File: src/rtl/ung_stream_scheduler_pkg.sv
// Shared types and the round-robin pick for the unary stream scheduler.
// Optional status counter is enabled with the UNG_SCHED_STATUS_EN macro.
package ung_pkg;

  localparam int N_REQ_DEF = 4;
  localparam int CNT_W     = 4;
  localparam int MAX_REQ   = 32;

  typedef enum logic {
    IDLE,
    STREAM
  } state_e;

  // One-hot pick of the first set bit of req after position ptr, wrapping at n.
  function automatic logic [MAX_REQ-1:0] rr_grant(input logic [MAX_REQ-1:0] req,
                                                  input int ptr,
                                                  input int n);
    logic [MAX_REQ-1:0] g;
    logic               found;
    int                 idx;
    g     = '0;
    found = 1'b0;
    for (int i = 1; i <= MAX_REQ; i++) begin
      idx = ptr + i;
      if (idx >= n) idx = idx - n;
      if (i <= n && !found && idx < MAX_REQ && req[idx]) begin
        g[idx] = 1'b1;
        found  = 1'b1;
      end
    end
    return g;
  endfunction

endpackage

File: src/rtl/ung_stream_scheduler_rr_arbiter.sv
// Round-robin arbiter: combinational grant plus the last-winner pointer register.
// Used by ung_stream_scheduler (UNG_SCHED_STATUS_EN does not affect this file).
module ung_rr_arbiter
  import ung_pkg::*;
#(
  parameter int N_REQ = N_REQ_DEF
) (
  input  logic                     clk,
  input  logic                     rst,
  input  logic [N_REQ-1:0]         req,
  input  logic                     en,
  output logic [N_REQ-1:0]         grant,
  output logic [$clog2(N_REQ)-1:0] grant_idx
);

  localparam int OWNER_W = $clog2(N_REQ);

  logic [OWNER_W-1:0] ptr_q, ptr_d;
  logic [MAX_REQ-1:0] req_ext;
  logic [MAX_REQ-1:0] grant_all;
  logic               unused_hi;

  always_comb begin
    req_ext            = '0;
    req_ext[N_REQ-1:0] = req;
  end

  assign grant_all = rr_grant(req_ext, int'(ptr_q), N_REQ);
  assign unused_hi = ^grant_all[MAX_REQ-1:N_REQ];
  assign grant     = en ? grant_all[N_REQ-1:0] : '0;

  // NOTE: every variable written here gets a default first, so no path leaves it unassigned and no latch is inferred.
  always_comb begin
    grant_idx = '0;
    for (int i = 0; i < N_REQ; i++) begin
      if (grant[i]) grant_idx = OWNER_W'(i);
    end
  end

  always_comb begin
    ptr_d = ptr_q;
    if (|grant) ptr_d = grant_idx;
  end

  // NOTE: sequential state uses non-blocking assignments so all flops sample the same pre-edge values.
  always_ff @(posedge clk or negedge rst) begin
    if (!rst) ptr_q <= OWNER_W'(N_REQ - 1);
    else      ptr_q <= ptr_d;
  end

endmodule

File: src/rtl/ung_stream_scheduler.sv
// Shares one unary-stream datapath among N_REQ requesters, one 2^WIDTH-beat frame per grant.
// Define UNG_SCHED_STATUS_EN to add the frames_done status counter.
module ung_stream_scheduler
  import ung_pkg::*;
#(
  parameter int N_REQ = N_REQ_DEF,
  parameter int WIDTH = CNT_W
) (
  input  logic                     clk,
  input  logic                     rst,
  input  logic [N_REQ-1:0]         req_valid,
  input  logic [N_REQ*WIDTH-1:0]   req_data,
  output logic [N_REQ-1:0]         req_ready,
  input  logic                     abort,
  input  logic                     out_ready,
  output logic                     out_valid,
  output logic                     out_bit,
  output logic                     out_first,
  output logic                     out_last,
  output logic [$clog2(N_REQ)-1:0] out_owner,
  output logic                     busy
`ifdef UNG_SCHED_STATUS_EN
  ,
  output logic [15:0]              frames_done
`endif
);

  localparam int OWNER_W = $clog2(N_REQ);

  state_e             state_q, state_d;
  logic [WIDTH-1:0]   count_q, count_d;
  logic [WIDTH-1:0]   value_q, value_d;
  logic [OWNER_W-1:0] owner_q, owner_d;

  logic               streaming;
  logic               beat_acc;
  logic               last_acc;
  logic               grant_en;
  logic [N_REQ-1:0]   grant;
  logic [OWNER_W-1:0] grant_idx;
  logic [WIDTH-1:0]   grant_data;

  assign streaming = (state_q == STREAM);
  assign beat_acc  = streaming & out_ready;
  // An abort on the last beat ends the frame as aborted, not as completed.
  assign last_acc  = beat_acc & (&count_q) & ~abort;
  assign grant_en  = ~abort & ((state_q == IDLE) | last_acc);

  ung_rr_arbiter #(
    .N_REQ(N_REQ)
  ) u_arb (
    .clk      (clk),
    .rst      (rst),
    .req      (req_valid),
    .en       (grant_en),
    .grant    (grant),
    .grant_idx(grant_idx)
  );

  always_comb begin
    grant_data = '0;
    for (int i = 0; i < N_REQ; i++) begin
      if (grant[i]) grant_data = req_data[i*WIDTH +: WIDTH];
    end
  end

  always_comb begin
    state_d = state_q;
    count_d = count_q;
    value_d = value_q;
    owner_d = owner_q;
    unique case (state_q)
      IDLE: begin
        if (|grant) begin
          state_d = STREAM;
          count_d = '0;
          value_d = grant_data;
          owner_d = grant_idx;
        end
      end
      STREAM: begin
        if (abort) begin
          state_d = IDLE;
          count_d = '0;
        end else if (beat_acc) begin
          count_d = count_q + WIDTH'(1);
          if (&count_q) begin
            // Back-to-back frames: the next value loads on the wrapping beat.
            if (|grant) begin
              value_d = grant_data;
              owner_d = grant_idx;
            end else begin
              state_d = IDLE;
            end
          end
        end
      end
      default: state_d = IDLE;
    endcase
  end

  always_ff @(posedge clk or negedge rst) begin
    if (!rst) begin
      state_q <= IDLE;
      count_q <= '0;
      value_q <= '0;
      owner_q <= '0;
    end else begin
      state_q <= state_d;
      count_q <= count_d;
      value_q <= value_d;
      owner_q <= owner_d;
    end
  end

  // The pointer update sees the ungated grant; reset gating applies only at the port.
  assign req_ready = rst ? grant : '0;
  assign out_valid = streaming;
  assign out_bit   = streaming & (count_q < value_q);
  assign out_first = streaming & (count_q == '0);
  assign out_last  = streaming & (&count_q) & ~abort;
  assign out_owner = owner_q;
  assign busy      = streaming;

`ifdef UNG_SCHED_STATUS_EN
  logic [15:0] frames_done_q, frames_done_d;

  always_comb begin
    frames_done_d = frames_done_q;
    if (last_acc) frames_done_d = frames_done_q + 16'd1;
  end

  always_ff @(posedge clk or negedge rst) begin
    if (!rst) frames_done_q <= '0;
    else      frames_done_q <= frames_done_d;
  end

  assign frames_done = frames_done_q;
`endif

endmodule
File: config.mk
export PLATFORM = asap7
export DESIGN_NAME = ung_stream_scheduler
export DESIGN_NICKNAME = d
export VERILOG_FILES = /design/src/rtl/ung_stream_scheduler_pkg.sv /design/src/rtl/ung_stream_scheduler_rr_arbiter.sv /design/src/rtl/ung_stream_scheduler.sv
export SDC_FILE = /design/constraint.sdc
export NUM_CORES = 1
export LEC_CHECK = 0
export BUFFER_PORTS_ARGS = -buffer_cell BUFx3_ASAP7_75t_R
export CAP_MARGIN = 20
export CORE_MARGIN = 1
export CORE_UTILIZATION = 36
export CORNER = BC
export DETAILED_ROUTE_END_ITERATION = 10
export GPL_ROUTABILITY_DRIVEN = 0
export SYNTH_ARGS = -nofsm -noshare
export SYNTH_HDL_FRONTEND = slang
export SYNTH_HIERARCHICAL = 1
export SYNTH_MINIMUM_KEEP_SIZE = 0
export SYNTH_SLANG_ARGS = --single-unit
File: constraint.sdc
# times in ps, capacitances in fF
create_clock -name clk -period 520 [get_ports clk]
set_input_delay 26 -clock clk [delete_from_list [all_inputs] [get_ports clk]]
set_output_delay 26 -clock clk [all_outputs]
set_load 1 [all_outputs]
# After elaboration in Yosys (flattened, before gate mapping)
# Index checks and enable logic that the tools add are counted.
# word_totals
elab_cells,128
rom_bits,0
input_bits,24
n_memories,0
latchBits,0
mem_bits_rw,0
reg_bits,13
# classes
mux,59
shift,0
magnitude_cmp,17
n_mul,0
n_eq_ne,5
bitwise,14
reduce_logical,19
div,0
add_sub_neg,9
# ops
op,count
"32-bit by 7-bit less-than comparator with 1-bit output, second input constant",8
"32-bit by 1-bit greater-or-equal comparator with 1-bit output, second input constant",4
"32-bit by 4-bit greater-or-equal comparator with 1-bit output, second input constant",4
32-bit 2-to-1 mux,4
"32-bit by 4-bit subtractor with 32-bit output, second input constant",4
4-bit 2-to-1 mux,17
1-bit binary-select mux with 5-bit select,4
1-bit demux with 5-bit select,4
1-bit 2-to-1 mux,20
4-bit one-hot mux with 2 select lines,2
2-bit 2-to-1 mux,6
4-bit bitwise OR,3
1-bit logical AND,11
1-bit bitwise AND,8
"2-bit by 2-bit adder with 3-bit output, second input constant",2
"2-bit by 1-bit != test with 1-bit output, second input constant",3
"2-bit by 3-bit adder with 4-bit output, second input constant",1
"4-bit by 1-bit adder with 4-bit output, second input constant",1
4-bit logical NOT,1
4-bit less-than comparator,1
2-bit one-hot mux with 2 select lines,1
4-bit AND reduction,1
4-bit OR reduction,1
"2-bit by 1-bit adder with 3-bit output, second input constant",1
other kinds (8),11

# Depth between registers and ports, before layout
# Gate-level depths: netlist of the first run.
# logic_depth
word_depth,30
mapped_depth,12
mapped_depth_nobuf,8

# Cells and area by module
# The synthesis of the first run kept the hierarchy.
# modules_own_cells
module,cells_per_inst,instances,area_per_inst_um2
ung_stream_scheduler,107,1,13.035
ung_rr_arbiter,36,1,3.937

# Worst setup path before layout of the first run
# No wires, ideal clock.
# synth_path
kind,register -> register
start,register count_q[0]
end,"register owner_q[0], in the netlist out_owner[0]"
slack_ps,265.2
t_arrival_ps,240.2
stages_incl_launch_ff,12
required_time_ps,505.3
n_path_buf,3
synth_period_minus_slack_ps,254.8
setup_ps,14.7
path_cell_list,DFFASRHQNx1 OR4x1 OA21x2 NOR2x1 BUFx2 AND3x1 BUFx3 INVx1 AND3x1 BUFx3 NOR2x2 OA21x2
# synth_between
word_cells_on_any_way,17
cone_classes,1 x eq/ne; 9 x mux; 4 x bitwise; 3 x reduce/logical
# synth_lines
element,line_no,rtl
"start, declared",ung_stream_scheduler.sv:31,"logic [WIDTH-1:0] count_q, count_d;"
"start signal, assigned",ung_stream_scheduler.sv:110,count_q <= count_d;
4-bit AND reduction (*),ung_stream_scheduler.sv:46,assign last_acc = beat_acc & (&count_q) & ~abort;
1-bit bitwise AND (*) (2 in series),ung_stream_scheduler.sv:46,
1-bit bitwise OR (*),ung_stream_scheduler.sv:47,assign grant_en = ~abort & ((state_q == IDLE) | last_acc);
1-bit bitwise AND (*),ung_stream_scheduler.sv:47,
named net grant_en,ung_stream_scheduler.sv:38,logic grant_en;
4-bit 2-to-1 mux (*),ung_stream_scheduler_rr_arbiter.sv:30,assign grant = en ? grant_all[N_REQ-1:0] : '0;
named net grant[0],ung_stream_scheduler.sv:39,logic [N_REQ-1:0] grant;
4-bit OR reduction (*),"ung_stream_scheduler.sv:74, ung_stream_scheduler.sv:89",
2-bit 2-to-1 mux (*),"ung_stream_scheduler.sv:74, ung_stream_scheduler.sv:89",
2-bit 2-to-1 mux,ung_stream_scheduler.sv:87,if (&count_q) begin
2-bit 2-to-1 mux,ung_stream_scheduler.sv:85,end else if (beat_acc) begin
2-bit 2-to-1 mux,ung_stream_scheduler.sv:82,if (abort) begin
2-bit one-hot mux with 2 select lines (*),ung_stream_scheduler.sv:72,unique case (state_q)
"end signal, assigned",ung_stream_scheduler.sv:112,owner_q <= owner_d;
"end, declared",ung_stream_scheduler.sv:33,"logic [OWNER_W-1:0] owner_q, owner_d;"
# The timed path passes the listed nets; every way through them passes the cells marked *. The select of a mux whose other input is x is not followed.
# A chain may end at the register's enable or synchronous reset.

# Worst setup path after layout of the first run
# Same ends and word-level chain as after synthesis.

==> implementation parameters, run 1 <==
Parameter                              Value

Outcome
  Run status ... complete, no violations

Yosys
  Post-synth top flop ... DFFASRHQNx1_ASAP7_75t_R
  Mapped cell area ... roughly 17 um2
  Gate count after technology mapping ... 143
  Average size of a mapped cell ... around 0.12 um2
  Synth unique cells ... 32
  Proportion of synthesized chip area in sequential cells ... 29.0%
  Yosys reg bits ... 13
  Fraction of registers with async set or reset after synthesis ... between 90% and 100%
  YS warnings ... 33

CTS
  Number of buffers inserted during clock tree synthesis ... 3
  Clock root buffer ... BUFx2_ASAP7_75t_R
  Hold Buf Count CTS ... 1
  Post-CTS resize count ... 0
  Clock-pin slew on the worst setup and hold paths ... around 18 ps
  TritonCTS clock tree ... built
  Clock sink total ... 13
  CTS Buffer Depth ... 2
  Post-CTS setup-driven buffer insertion count ... 0
  Worst skew pair latency ... about 30 ps
  Number of H-tree branching levels ... 1

STA
  Final TNS setup ... 0 ps
  Largest clock skew in the final design ... between 1.5 and 2 ps
  Fin Hold WS ... 6.42 ps
  Number of setup violations in the final report ... 0
  Worst Max-Slew Pin Slew ... between 60 and 70 ps
  Fin worst setup slack ... about 240 ps
  Normalized max-slew margin ... 79.8%
  RSZ-0062 raised after global routing ... no
  Post-layout minimum cycle time ... 276 ps
  Share of the clock period used by the worst path ... roughly 53%
  Maximum operating frequency ... 3620 MHz
  Final Slew Violations ... 0
  Count of endpoints failing hold in the final timing report ... 0

GRT
  GR Util All Layers ... under 10%
  Wire length of the first global-routing pass ... approximately 600 um
  Vias in the first global route ... ~1300
  Remaining Overflow, GRT ... 0
  Maximum number of pins on one net before global-route repair ... 18

Power and ir drop
  Peak ir drop on the vdd network ... 2.00 mV
  Leak ... 0.0116 uW
  Cell Pwr Density ... 12900 nW/um2

Final layout
  Commonest non-fill, non-tap cell in the layout ... BUFx3_ASAP7_75t_R
  Ant. Diodes ... 0
  Most used cells in the layout excluding fill and tap cells ... 34 x BUFx3_ASAP7_75t_R, 21 x INVx1_ASAP7_75t_R, 16 x OA21x2_ASAP7_75t_R, 13 x DFFASRHQNx1_ASAP7_75t_R, 13 x TIEHIx1_ASAP7_75t_R
  Post-route non-filler standard cell count ... approximately 240
  Fill cell total of the finished layout ... between 200 and 300
  Fraction of final layout cells with drive strength greater than 1 ... around 45%
  Post-synthesis to final-layout area growth ... 26.4%
  Number of nets in the final layout ... 210

Critical path
  Largest fanout of any net on the critical path ... 9
  WS Path Type ... register to register
  Critical path cell sequence ... OR4x1 -> OA21x2 -> NOR2x1 -> AND3x1 -> INVx1 -> AND3x1 -> NOR2x2 -> OA21x2
  Worst Path Buf+Inv ... 1
  Crit path capture type ... register
  Delay-heaviest family, CP ... simple AND/OR/NAND/NOR gates
  Largest stage delay, worst path ... 56 ps
  CP Launch Type ... register
  Critical path's slowest cell ... DFFASRHQNx1_ASAP7_75t_R
  CP Data Arrival Time ... a little under 300 ps
  Required time of the critical path ... ~540 ps

Routing
  First-iteration detailed-routing DRC count ... 39
  M4 Wirelength ... 35 um
  Number of optimization iterations in the first detailed-route pass ... 2
  Total number of vias ... 1356
  Post-route M2 wirelength ... 139 um
  Via density per instance ... between 5 and 6
  Wire per inst ... ~1.5 um
  Antenna Nets Post-Route ... 0
  Wire length on M3 ... between 150 and 200 um
  Count of unresolved DRC violations after routing ... 0
  Final WL ... about 360 um
  Highest routed layer ... M5

Die
  Number of top-level pins ... 35
  Horiz. Die Dim ... between 8 and 9 um
  Area of the placeable core ... 45.9 um2
  Initial Util ... 37.0%
  Die area ... about 80 um2
  Die Y ... roughly 8.9 um
  Standard-cell rows ... 25

Run
  Total of max-cap violations ... 0

Placed design
  Detailed placement HPWL ... ~300 um
  Minimum setup slack after placement ... approximately 250 ps
  IO Port Bufs ... 34
  Placed cell count ... between 200 and 250

Worst hold path
  Kind of path behind the tightest hold check ... input pin to async pin
-- worst paths after layout --
kind	startpoint	endpoint	slack, ps	cells after the start
hold / removal	rst	out_owner[1]$_DFFE_PN0P_	6	2
max in group asynchronous	rst	u_arb/ptr_q[0]$_DFFE_PN1P_	489	2
min in group clk	abort	busy$_DFF_PN0_	14	3
hold reg to reg	value_q[2]$_DFFE_PN0P_	value_q[2]$_DFFE_PN0P_	50	2
setup reg to reg	count_q[0]$_DFFE_PN0P_	out_owner[0]$_DFFE_PN0P_	244	8
setup / recovery	count_q[0]$_DFFE_PN0P_	out_owner[0]$_DFFE_PN0P_	244	8
-- final cells by class --
class,count,area (um2),share of cell area (%)
clock buffer,4,0.292,1.36
inverter,24,1.14,5.30
multi-input combinational,96,10.0,46.7
sequential,13,4.93,23.0
tap,50,1.46,6.80
tie,13,0.569,2.65
timing repair buffer,35,3.05,14.2
-- through the flow --
stage | power [uW] | util (%) | cell area (um2)
detailed placement | 255 | 45.9 | 21.1
floorplan | 231 | - | 17.5
finish | 277 | 46.7 | 21.4
CTS | 278 | 46.7 | 21.4
global route | 288 | 46.7 | 21.4
global placement | 254 | 45.9 | 21.1
-- power by group --
group	switching [uW]	internal, uW	leakage [uW]
combinational	79.2	91.8	0.00995
sequential	22.5	60.4	0.00149
clock	12.7	10.2	0.000174
total	114	162	0.0116
-- synthesized netlist by cell type (2+ instances only) --
cell type                 n  area share (%)
INVx1_ASAP7_75t_R        21             5.4
TIEHIx1_ASAP7_75t_R       2            0.52
DFFASRHQNx1_ASAP7_75t_R  13              29
BUFx6f_ASAP7_75t_R        2             1.7
OR2x2_ASAP7_75t_R         3             1.5
AND3x1_ASAP7_75t_R        2             1.0
NAND2x1_ASAP7_75t_R      12             6.2
OR3x1_ASAP7_75t_R         4             2.1
OA21x2_ASAP7_75t_R       16             9.6
BUFx2_ASAP7_75t_R         3             1.3
AO21x1_ASAP7_75t_R        8             4.1
NOR2x1_ASAP7_75t_R        5             2.6
AND4x1_ASAP7_75t_R        2             1.2
AO22x1_ASAP7_75t_R        2             1.5
BUFx3_ASAP7_75t_R         2             1.0
OR4x1_ASAP7_75t_R         2             1.2
OA31x2_ASAP7_75t_R        2             2.6
AND2x2_ASAP7_75t_R       10             5.2
AO221x1_ASAP7_75t_R       4             3.4
AOI21x1_ASAP7_75t_R       9             6.2
OAI21x1_ASAP7_75t_R       4             2.7
OA211x2_ASAP7_75t_R       5             3.4
-- worst reg2reg max path, stage by stage (launching register included) --
cell	delay [ps]
DFFASRHQNx1_ASAP7_75t_R	56
OR4x1_ASAP7_75t_R	37
OA21x2_ASAP7_75t_R	23
NOR2x1_ASAP7_75t_R	24
AND3x1_ASAP7_75t_R	43
INVx1_ASAP7_75t_R	10
AND3x1_ASAP7_75t_R	30
NOR2x2_ASAP7_75t_R	22
OA21x2_ASAP7_75t_R	20
-- cell families after synthesis --
group | after synthesis | synth area share (%)
other | 2 | 0.515
AND/OR/NAND/NOR | 44 | 24.0
adder cells (fa/ha/maj) | 1 | 0.773
buffers and inverters | 32 | 11.4
AO/OA/AOI/OAI | 51 | 34.3
flip-flops | 13 | 29.0
-- metal layers --
metal	global-route usage (%)	vias up
M1	-	554
M2	11.7	727
M3	11.4	60
M4	2.80	15
M5	2.93	0
M6	0	0
M7	0	-
-- registers in the layout, summed over array words and instances (netlist names) --
name	flops
busy	1
count_q	4
u_arb/ptr_q	2
out_owner	2
value_q	4
(Power assumes the default switching activity.)
==> run 2: changes to the inputs <==
clock period = 260 ps   (was 520 ps; I/O delays follow)
==> run 2 against run 1 <==
Effect of this change: fmax grew 11%; worst setup slack got worse by 230 ps; core utilization increased by 2.2 points; critical endpoint is now out_owner[1]$_DFFE_PN0P_; largest cell class unchanged.
==> implementation parameters, run 2 (same netlist as run 1, synthesis figures left out) <==
Parameter                              Value

Outcome
  Run status ... complete, no violations (unchanged)

CTS
  Worst skew pair latency ... 31 ps (about the same)
  Number of H-tree branching levels ... 1 (unchanged)
  Post-CTS resize count ... 0 (unchanged)
  Post-CTS setup-driven buffer insertion count ... 0 (unchanged)
  Hold Buf Count CTS ... 3 (was 1)
  Clock root buffer ... BUFx2_ASAP7_75t_R (unchanged)
  Clock sink total ... 13 (unchanged)
  TritonCTS clock tree ... built (unchanged)
  Number of buffers inserted during clock tree synthesis ... 3 (unchanged)
  Clock-pin slew on the worst setup and hold paths ... 19 ps (was 18 ps)
  CTS Buffer Depth ... 2 (unchanged)

STA
  Post-layout minimum cycle time ... 248 ps (was 276 ps)
  Normalized max-slew margin ... 84.1% (was 79.8%)
  Maximum operating frequency ... 4030 MHz (was 3620 MHz)
  Final TNS setup ... 0 ps (unchanged)
  Largest clock skew in the final design ... 1.91 ps (was 1.69 ps)
  Worst Max-Slew Pin Slew ... 50.8 ps (was 64.6 ps)
  Fin Hold WS ... 4.93 ps (was 6.42 ps)
  Share of the clock period used by the worst path ... 95.6% (was 53.1%)
  Final Slew Violations ... 0 (unchanged)
  RSZ-0062 raised after global routing ... no (unchanged)
  Number of setup violations in the final report ... 0 (unchanged)
  Count of endpoints failing hold in the final timing report ... 0 (unchanged)

Die
  Standard-cell rows ... 25 (unchanged)
  Area of the placeable core ... 45.9 um2 (unchanged)
  Horiz. Die Dim ... 8.87 um (unchanged)
  Die Y ... 8.87 um (unchanged)
  Number of top-level pins ... 35 (unchanged)
  Die area ... 78.6 um2 (unchanged)
  Initial Util ... 37.0% (unchanged)

Final layout
  Area of combinational cells with multiple inputs ... 10.0 um2 (unchanged)
  Ant. Diodes ... 0 (unchanged)
  Registers with the highest flip-flop counts ... count_q: 4 flops, value_q: 4 flops (unchanged)
  Fraction of the core area covered by cells at the end of the flow ... 48.9% (was 46.7%)
  Area taken by flip-flops and latches ... 4.93 um2 (unchanged)
  Post-synthesis to final-layout area growth ... 32.3% (was 26.4%)
  Finished layout cell area ... 22.5 um2 (was 21.4 um2)
  Fraction of final layout cells with drive strength greater than 1 ... 47.7% (was 44.9%)
  Fill cell total of the finished layout ... 243 (was 259)
  Most used cells in the layout excluding fill and tap cells ... 42 x BUFx3_ASAP7_75t_R, 21 x INVx1_ASAP7_75t_R, 16 x OA21x2_ASAP7_75t_R, 13 x DFFASRHQNx1_ASAP7_75t_R, 13 x TIEHIx1_ASAP7_75t_R (was 34 x BUFx3_ASAP7_75t_R, 21 x INVx1_ASAP7_75t_R, 16 x OA21x2_ASAP7_75t_R, 13 x DFFASRHQNx1_ASAP7_75t_R, 13 x TIEHIx1_ASAP7_75t_R)
  Commonest non-fill, non-tap cell in the layout ... BUFx3_ASAP7_75t_R (unchanged)
  Number of nets in the final layout ... 220 (was 210)

Placed design
  IO Port Bufs ... 34 (unchanged)
  Area post-placement ... 21.8 um2 (was 21.1 um2)
  Detailed placement HPWL ... 303 um (was 301 um)

GRT
  Remaining Overflow, GRT ... 0 (unchanged)
  Wire length of the first global-routing pass ... 607 um (was 591 um)
  GR Util All Layers ... 6.07% (was 5.88%)
  Maximum number of pins on one net before global-route repair ... 14 (was 18)
  Vias in the first global route ... 1357 (was 1342)

Routing
  Wire length on M3 ... 182 um (was 167 um)
  Total number of vias ... 1435 (was 1356)
  Via density per instance ... 5.86 (was 5.77)
  Post-route M2 wirelength ... 136 um (was 139 um)
  Count of unresolved DRC violations after routing ... 0 (unchanged)
  Wire per inst ... 1.51 um (was 1.52 um)
  M4 Wirelength ... 39 um (was 35 um)
  Number of optimization iterations in the first detailed-route pass ... 2 (unchanged)
  Antenna Nets Post-Route ... 0 (unchanged)
  Final WL ... 370 um (was 358 um)
  First-iteration detailed-routing DRC count ... 32 (was 39)

Worst hold path
  Kind of path behind the tightest hold check ... input pin to register (was input pin to async pin)
  Hold path startpoint ... out_ready

Critical path
  WS Path Type ... register to register (unchanged)
  CP Data Arrival Time ... 267 ps (was 294 ps)
  Reg2reg start ... count_q[2]$_DFFE_PN0P_ (was count_q[0]$_DFFE_PN0P_)
  Largest fanout of any net on the critical path ... 9 (unchanged)
  Crit path launch ... count_q[2]$_DFFE_PN0P_ (was count_q[0]$_DFFE_PN0P_)
  Minimum setup slack among reg-to-reg paths ... 12 ps (was 244 ps)
  CP Launch Type ... register (unchanged)
  Worst setup path endpoint ... out_owner[1]$_DFFE_PN0P_ (was out_owner[0]$_DFFE_PN0P_)
  Required time of the critical path ... 279 ps (was 538 ps)
  Endpoint of the most critical register-to-register path ... out_owner[1]$_DFFE_PN0P_ (was out_owner[0]$_DFFE_PN0P_)
  Reg2Reg Depth ... 8 (unchanged)
  Crit path capture type ... register (unchanged)

Power and ir drop
  Peak ir drop on the vdd network ... 3.32 mV (was 2.00 mV)
  Sw Share ... 39.3% (was 41.3%)
  Cell Pwr Density ... 26600 nW/um2 (was 12900 nW/um2)
  Share of power burned in the clock network ... 11.5% (was 8.3%)
  Leak ... 0.0126 uW (was 0.0116 uW)
  Share of total power in combinational logic ... 63.8% (was 61.8%)
  Switching power ... 235 uW (was 114 uW)
  Power, Total ... 597 uW (was 277 uW)
  Internal power contribution ... 362 uW (was 162 uW)
  Flop pwr share ... 24.8% (was 30.0%)

Run
  Total of max-cap violations ... 0 (unchanged)
-- run 2: cell count changes in the layout (fill, tap and decap cells not counted), sizes merged --
cell  change
BUF      +10
-- run 2: worst min path at each step --
stage	cells after the start	to	slack [ps]
6_report	3	count_q[1]$_DFFE_PN0P_	5
5_1_grt	3	count_q[1]$_DFFE_PN0P_	4
4_1_cts	3	count_q[1]$_DFFE_PN0P_	4
3_5_place_dp	1	busy$_DFF_PN0_	17
3_3_place_gp	1	busy$_DFF_PN0_	18
2_1_floorplan	0	u_arb/ptr_q[0]$_DFFE_PN1P_	-13
-- run 2: per-layer routing --
layer / track usage, % / share of wire (%) / vias up
M4: 2.27 / 11 / 10
M5: 2.44 / 3.2 / 0
M3: 12.2 / 49 / 92
M2: 12.7 / 37 / 759
M7: 0 / 0 / -
M6: 0 / 0 / 0
M1: - / - / 574
-- run 2: layout make-up --
cell class | instances | area share, %
clock buffers | 4 | 2.01
inverters | 24 | 5.06
multi-input cells | 96 | 44.6
flip-flops and latches | 13 | 21.9
well taps | 50 | 6.49
tie cells | 13 | 2.53
repair buffers | 45 | 17.3
-- run 2: through the flow --
step                      cells  worst slack [ps]
final                       245              11.6
after global placement      238              18.8
after floorplan             154              5.17
after detailed placement    238              15.4
after global routing        245              4.32
after CTS                   245              12.4
-- run 2: power groups by stage --
stage	logic, uW	registers, uW	clock network, uW
floorplan	313	149	0
global placement	379	149	0
global route	397	150	71.5
CTS	383	148	69.2
detailed placement	380	150	0
finish	380	148	68.4
-- run 2: worst max-delay path: stages, from the launching register on --
cell	delay (ps)
DFFASRHQNx1_ASAP7_75t_R	51
OR4x1_ASAP7_75t_R	36
OA21x2_ASAP7_75t_R	22
NOR2x1_ASAP7_75t_R	14
AND2x2_ASAP7_75t_R	21
NOR2x1_ASAP7_75t_R	15
AND3x1_ASAP7_75t_R	33
NOR2x2_ASAP7_75t_R	21
OA21x2_ASAP7_75t_R	20
==> run 3: changes to the inputs <==
BUFFER_PORTS_ARGS = -buffer_cell BUFx2_ASAP7_75t_R   (was -buffer_cell BUFx3_ASAP7_75t_R)
RECOVER_POWER = 50   (was unset)
==> run 3 against run 2 <==
Effect of this change: sequential share of layout area grew 0.42 points; total power shrank 1.9%; clock power grew 0.6%; combinational power shrank 3%; cell area shrank 1.9%; count of clock-buffer cells in the layout is the same; final cell count grew 0.41%; critical endpoint unchanged; largest power group unchanged.
==> implementation parameters, run 3 (same netlist as run 1, synthesis figures left out) <==
Parameter                              Value

Outcome
  Run status ... complete, no violations (unchanged)

STA
  Share of the clock period used by the worst path ... 96.4% (was 95.6%)
  Worst Max-Slew Pin Slew ... 51.2 ps (was 50.8 ps)
  Final Slew Violations ... 0 (unchanged)
  Post-layout minimum cycle time ... 251 ps (was 248 ps)
  Fin worst setup slack ... 9.34 ps (was 11.6 ps)
  Maximum operating frequency ... 3990 MHz (was 4030 MHz)
  Final TNS setup ... 0 ps (unchanged)
  Largest clock skew in the final design ... 1.77 ps (was 1.91 ps)
  Count of endpoints failing hold in the final timing report ... 0 (unchanged)
  Normalized max-slew margin ... 84.0% (was 84.1%)
  Number of setup violations in the final report ... 0 (unchanged)
  RSZ-0062 raised after global routing ... no (unchanged)

Final layout
  Fraction of the core area covered by cells at the end of the flow ... 48.0% (was 48.9%)
  Registers with the highest flip-flop counts ... count_q: 4 flops, value_q: 4 flops (unchanged)
  Fraction of final layout cells with drive strength greater than 1 ... 48.0% (was 47.7%)
  Finished layout cell area ... 22.0 um2 (was 22.5 um2)
  Commonest non-fill, non-tap cell in the layout ... BUFx2_ASAP7_75t_R (was BUFx3_ASAP7_75t_R)
  Number of nets in the final layout ... 221 (was 220)
  Most used cells in the layout excluding fill and tap cells ... 41 x BUFx2_ASAP7_75t_R, 21 x INVx1_ASAP7_75t_R, 16 x OA21x2_ASAP7_75t_R, 13 x DFFASRHQNx1_ASAP7_75t_R, 13 x TIEHIx1_ASAP7_75t_R (was 42 x BUFx3_ASAP7_75t_R, 21 x INVx1_ASAP7_75t_R, 16 x OA21x2_ASAP7_75t_R, 13 x DFFASRHQNx1_ASAP7_75t_R, 13 x TIEHIx1_ASAP7_75t_R)
  Fill cell total of the finished layout ... 265 (was 243)
  Ant. Diodes ... 0 (unchanged)
  Post-synthesis to final-layout area growth ... 29.8% (was 32.3%)

Routing
  Wire per inst ... 1.48 um (was 1.51 um)
  First-iteration detailed-routing DRC count ... 27 (was 32)
  Total number of vias ... 1402 (was 1435)
  Number of optimization iterations in the first detailed-route pass ... 3 (was 2)
  Via density per instance ... 5.70 (was 5.86)
  Count of unresolved DRC violations after routing ... 0 (unchanged)
  Final WL ... 364 um (was 370 um)
  Antenna Nets Post-Route ... 0 (unchanged)

GRT
  GR Util All Layers ... 5.88% (was 6.07%)
  Maximum number of pins on one net before global-route repair ... 13 (was 14)
  Vias in the first global route ... 1346 (was 1357)
  Remaining Overflow, GRT ... 0 (unchanged)
  Wire length of the first global-routing pass ... 596 um (was 607 um)

Placed design
  Detailed placement HPWL ... 299 um (was 303 um)
  Area post-placement ... 21.3 um2 (was 21.8 um2)
  Minimum setup slack after placement ... 15.6 ps (was 15.4 ps)
  IO Port Bufs ... 34 (unchanged)

Critical path
  Reg2reg start ... count_q[2]$_DFFE_PN0P_ (unchanged)
  Crit path capture type ... register (unchanged)
  CP Data Arrival Time ... 269 ps (was 267 ps)
  Reg2Reg Depth ... 8 (unchanged)
  Endpoint of the most critical register-to-register path ... out_owner[1]$_DFFE_PN0P_ (unchanged)
  Minimum setup slack among reg-to-reg paths ... 9 ps (was 12 ps)
  Crit path launch ... count_q[2]$_DFFE_PN0P_ (unchanged)
  CP Launch Type ... register (unchanged)
  Largest fanout of any net on the critical path ... 9 (unchanged)
  Required time of the critical path ... 279 ps (about the same)
  WS Path Type ... register to register (unchanged)
  Worst setup path endpoint ... out_owner[1]$_DFFE_PN0P_ (unchanged)

Power and ir drop
  Leak ... 0.0119 uW (was 0.0126 uW)
  Power, Total ... 585 uW (was 597 uW)
  Cell Pwr Density ... 26600 nW/um2 (about the same)
  Peak ir drop on the vdd network ... 4.10 mV (was 3.32 mV)

Die
  Initial Util ... 37.0% (unchanged)
  Horiz. Die Dim ... 8.87 um (unchanged)
  Number of top-level pins ... 35 (unchanged)
  Die Y ... 8.87 um (unchanged)
  Area of the placeable core ... 45.9 um2 (unchanged)
  Standard-cell rows ... 25 (unchanged)
  Die area ... 78.6 um2 (unchanged)

Worst hold path
  Kind of path behind the tightest hold check ... input pin to register (unchanged)

Run
  Total of max-cap violations ... 0 (unchanged)

CTS
  Worst skew pair latency ... 31 ps (about the same)
  Clock sink total ... 13 (unchanged)
  Clock-pin slew on the worst setup and hold paths ... 19 ps (about the same)
  Number of H-tree branching levels ... 1 (unchanged)
  TritonCTS clock tree ... built (unchanged)
  CTS Buffer Depth ... 2 (unchanged)
  Clock root buffer ... BUFx2_ASAP7_75t_R (unchanged)
  Number of buffers inserted during clock tree synthesis ... 3 (unchanged)
[run 3: layout make-up]
class | count | area (um2) | share of cell area (%)
clock buffer | 4 | 0.452 | 2.05
tie | 13 | 0.569 | 2.58
sequential | 13 | 4.93 | 22.4
timing repair buffer | 46 | 3.47 | 15.8
multi-input combinational | 96 | 10.0 | 45.5
inverter | 24 | 1.14 | 5.16
tap | 50 | 1.46 | 6.62
[run 3: worst min-delay path by stage]
| stage | end | cells past startpoint | startpoint |
|---|---|---|---|
| finish | busy$_DFF_PN0_ | 3 | abort |
| global route | busy$_DFF_PN0_ | 3 | abort |
| CTS | busy$_DFF_PN0_ | 3 | abort |
| detailed placement | out_owner[1]$_DFFE_PN0P_ | 1 | rst |
| global placement | busy$_DFF_PN0_ | 1 | rst |
| floorplan | u_arb/ptr_q[0]$_DFFE_PN1P_ | 0 | rst |
[run 3: per-layer routing]
layer  wire length, um  up-vias  GRT usage (%)
M1                   -      576              -
M3                 176       72           11.8
M4                  36       10           2.33
M6                   0        0              0
M7                   0        -              0
M2                 139      744           12.3
M5                  11        0           2.16
[run 3: critical path: stages (launching register included)]
cell and delay, ps:
DFFASRHQNx1_ASAP7_75t_R 51, OR4x1_ASAP7_75t_R 37, OA21x2_ASAP7_75t_R 23, NOR2x1_ASAP7_75t_R 15, AND2x2_ASAP7_75t_R 21, NOR2x1_ASAP7_75t_R 15
AND3x1_ASAP7_75t_R 33, NOR2x2_ASAP7_75t_R 21, OA21x2_ASAP7_75t_R 20
[run 3: report_power, final]
group	internal, uW	total (uW)	switching, uW
logic	189	369	180
registers	121	147	26.2
clock network	41.4	68.8	27.4
total	351	585	234
[run 3: through the flow]
step,hold WS (ps),instances
detailed placement,20.4,238
floorplan,-12.8,154
CTS,1.62,246
global placement,20.1,238
finish,2.23,246
global route,2.01,246
[run 3: what timing repair did]
item                                    4_1_cts  5_1_grt
endpoints found under the hold margin        13        0
setup buffers                                 0        0
endpoints found under the setup margin        0        0
gates resized for setup                       0        0
hold buffers                                  4        0
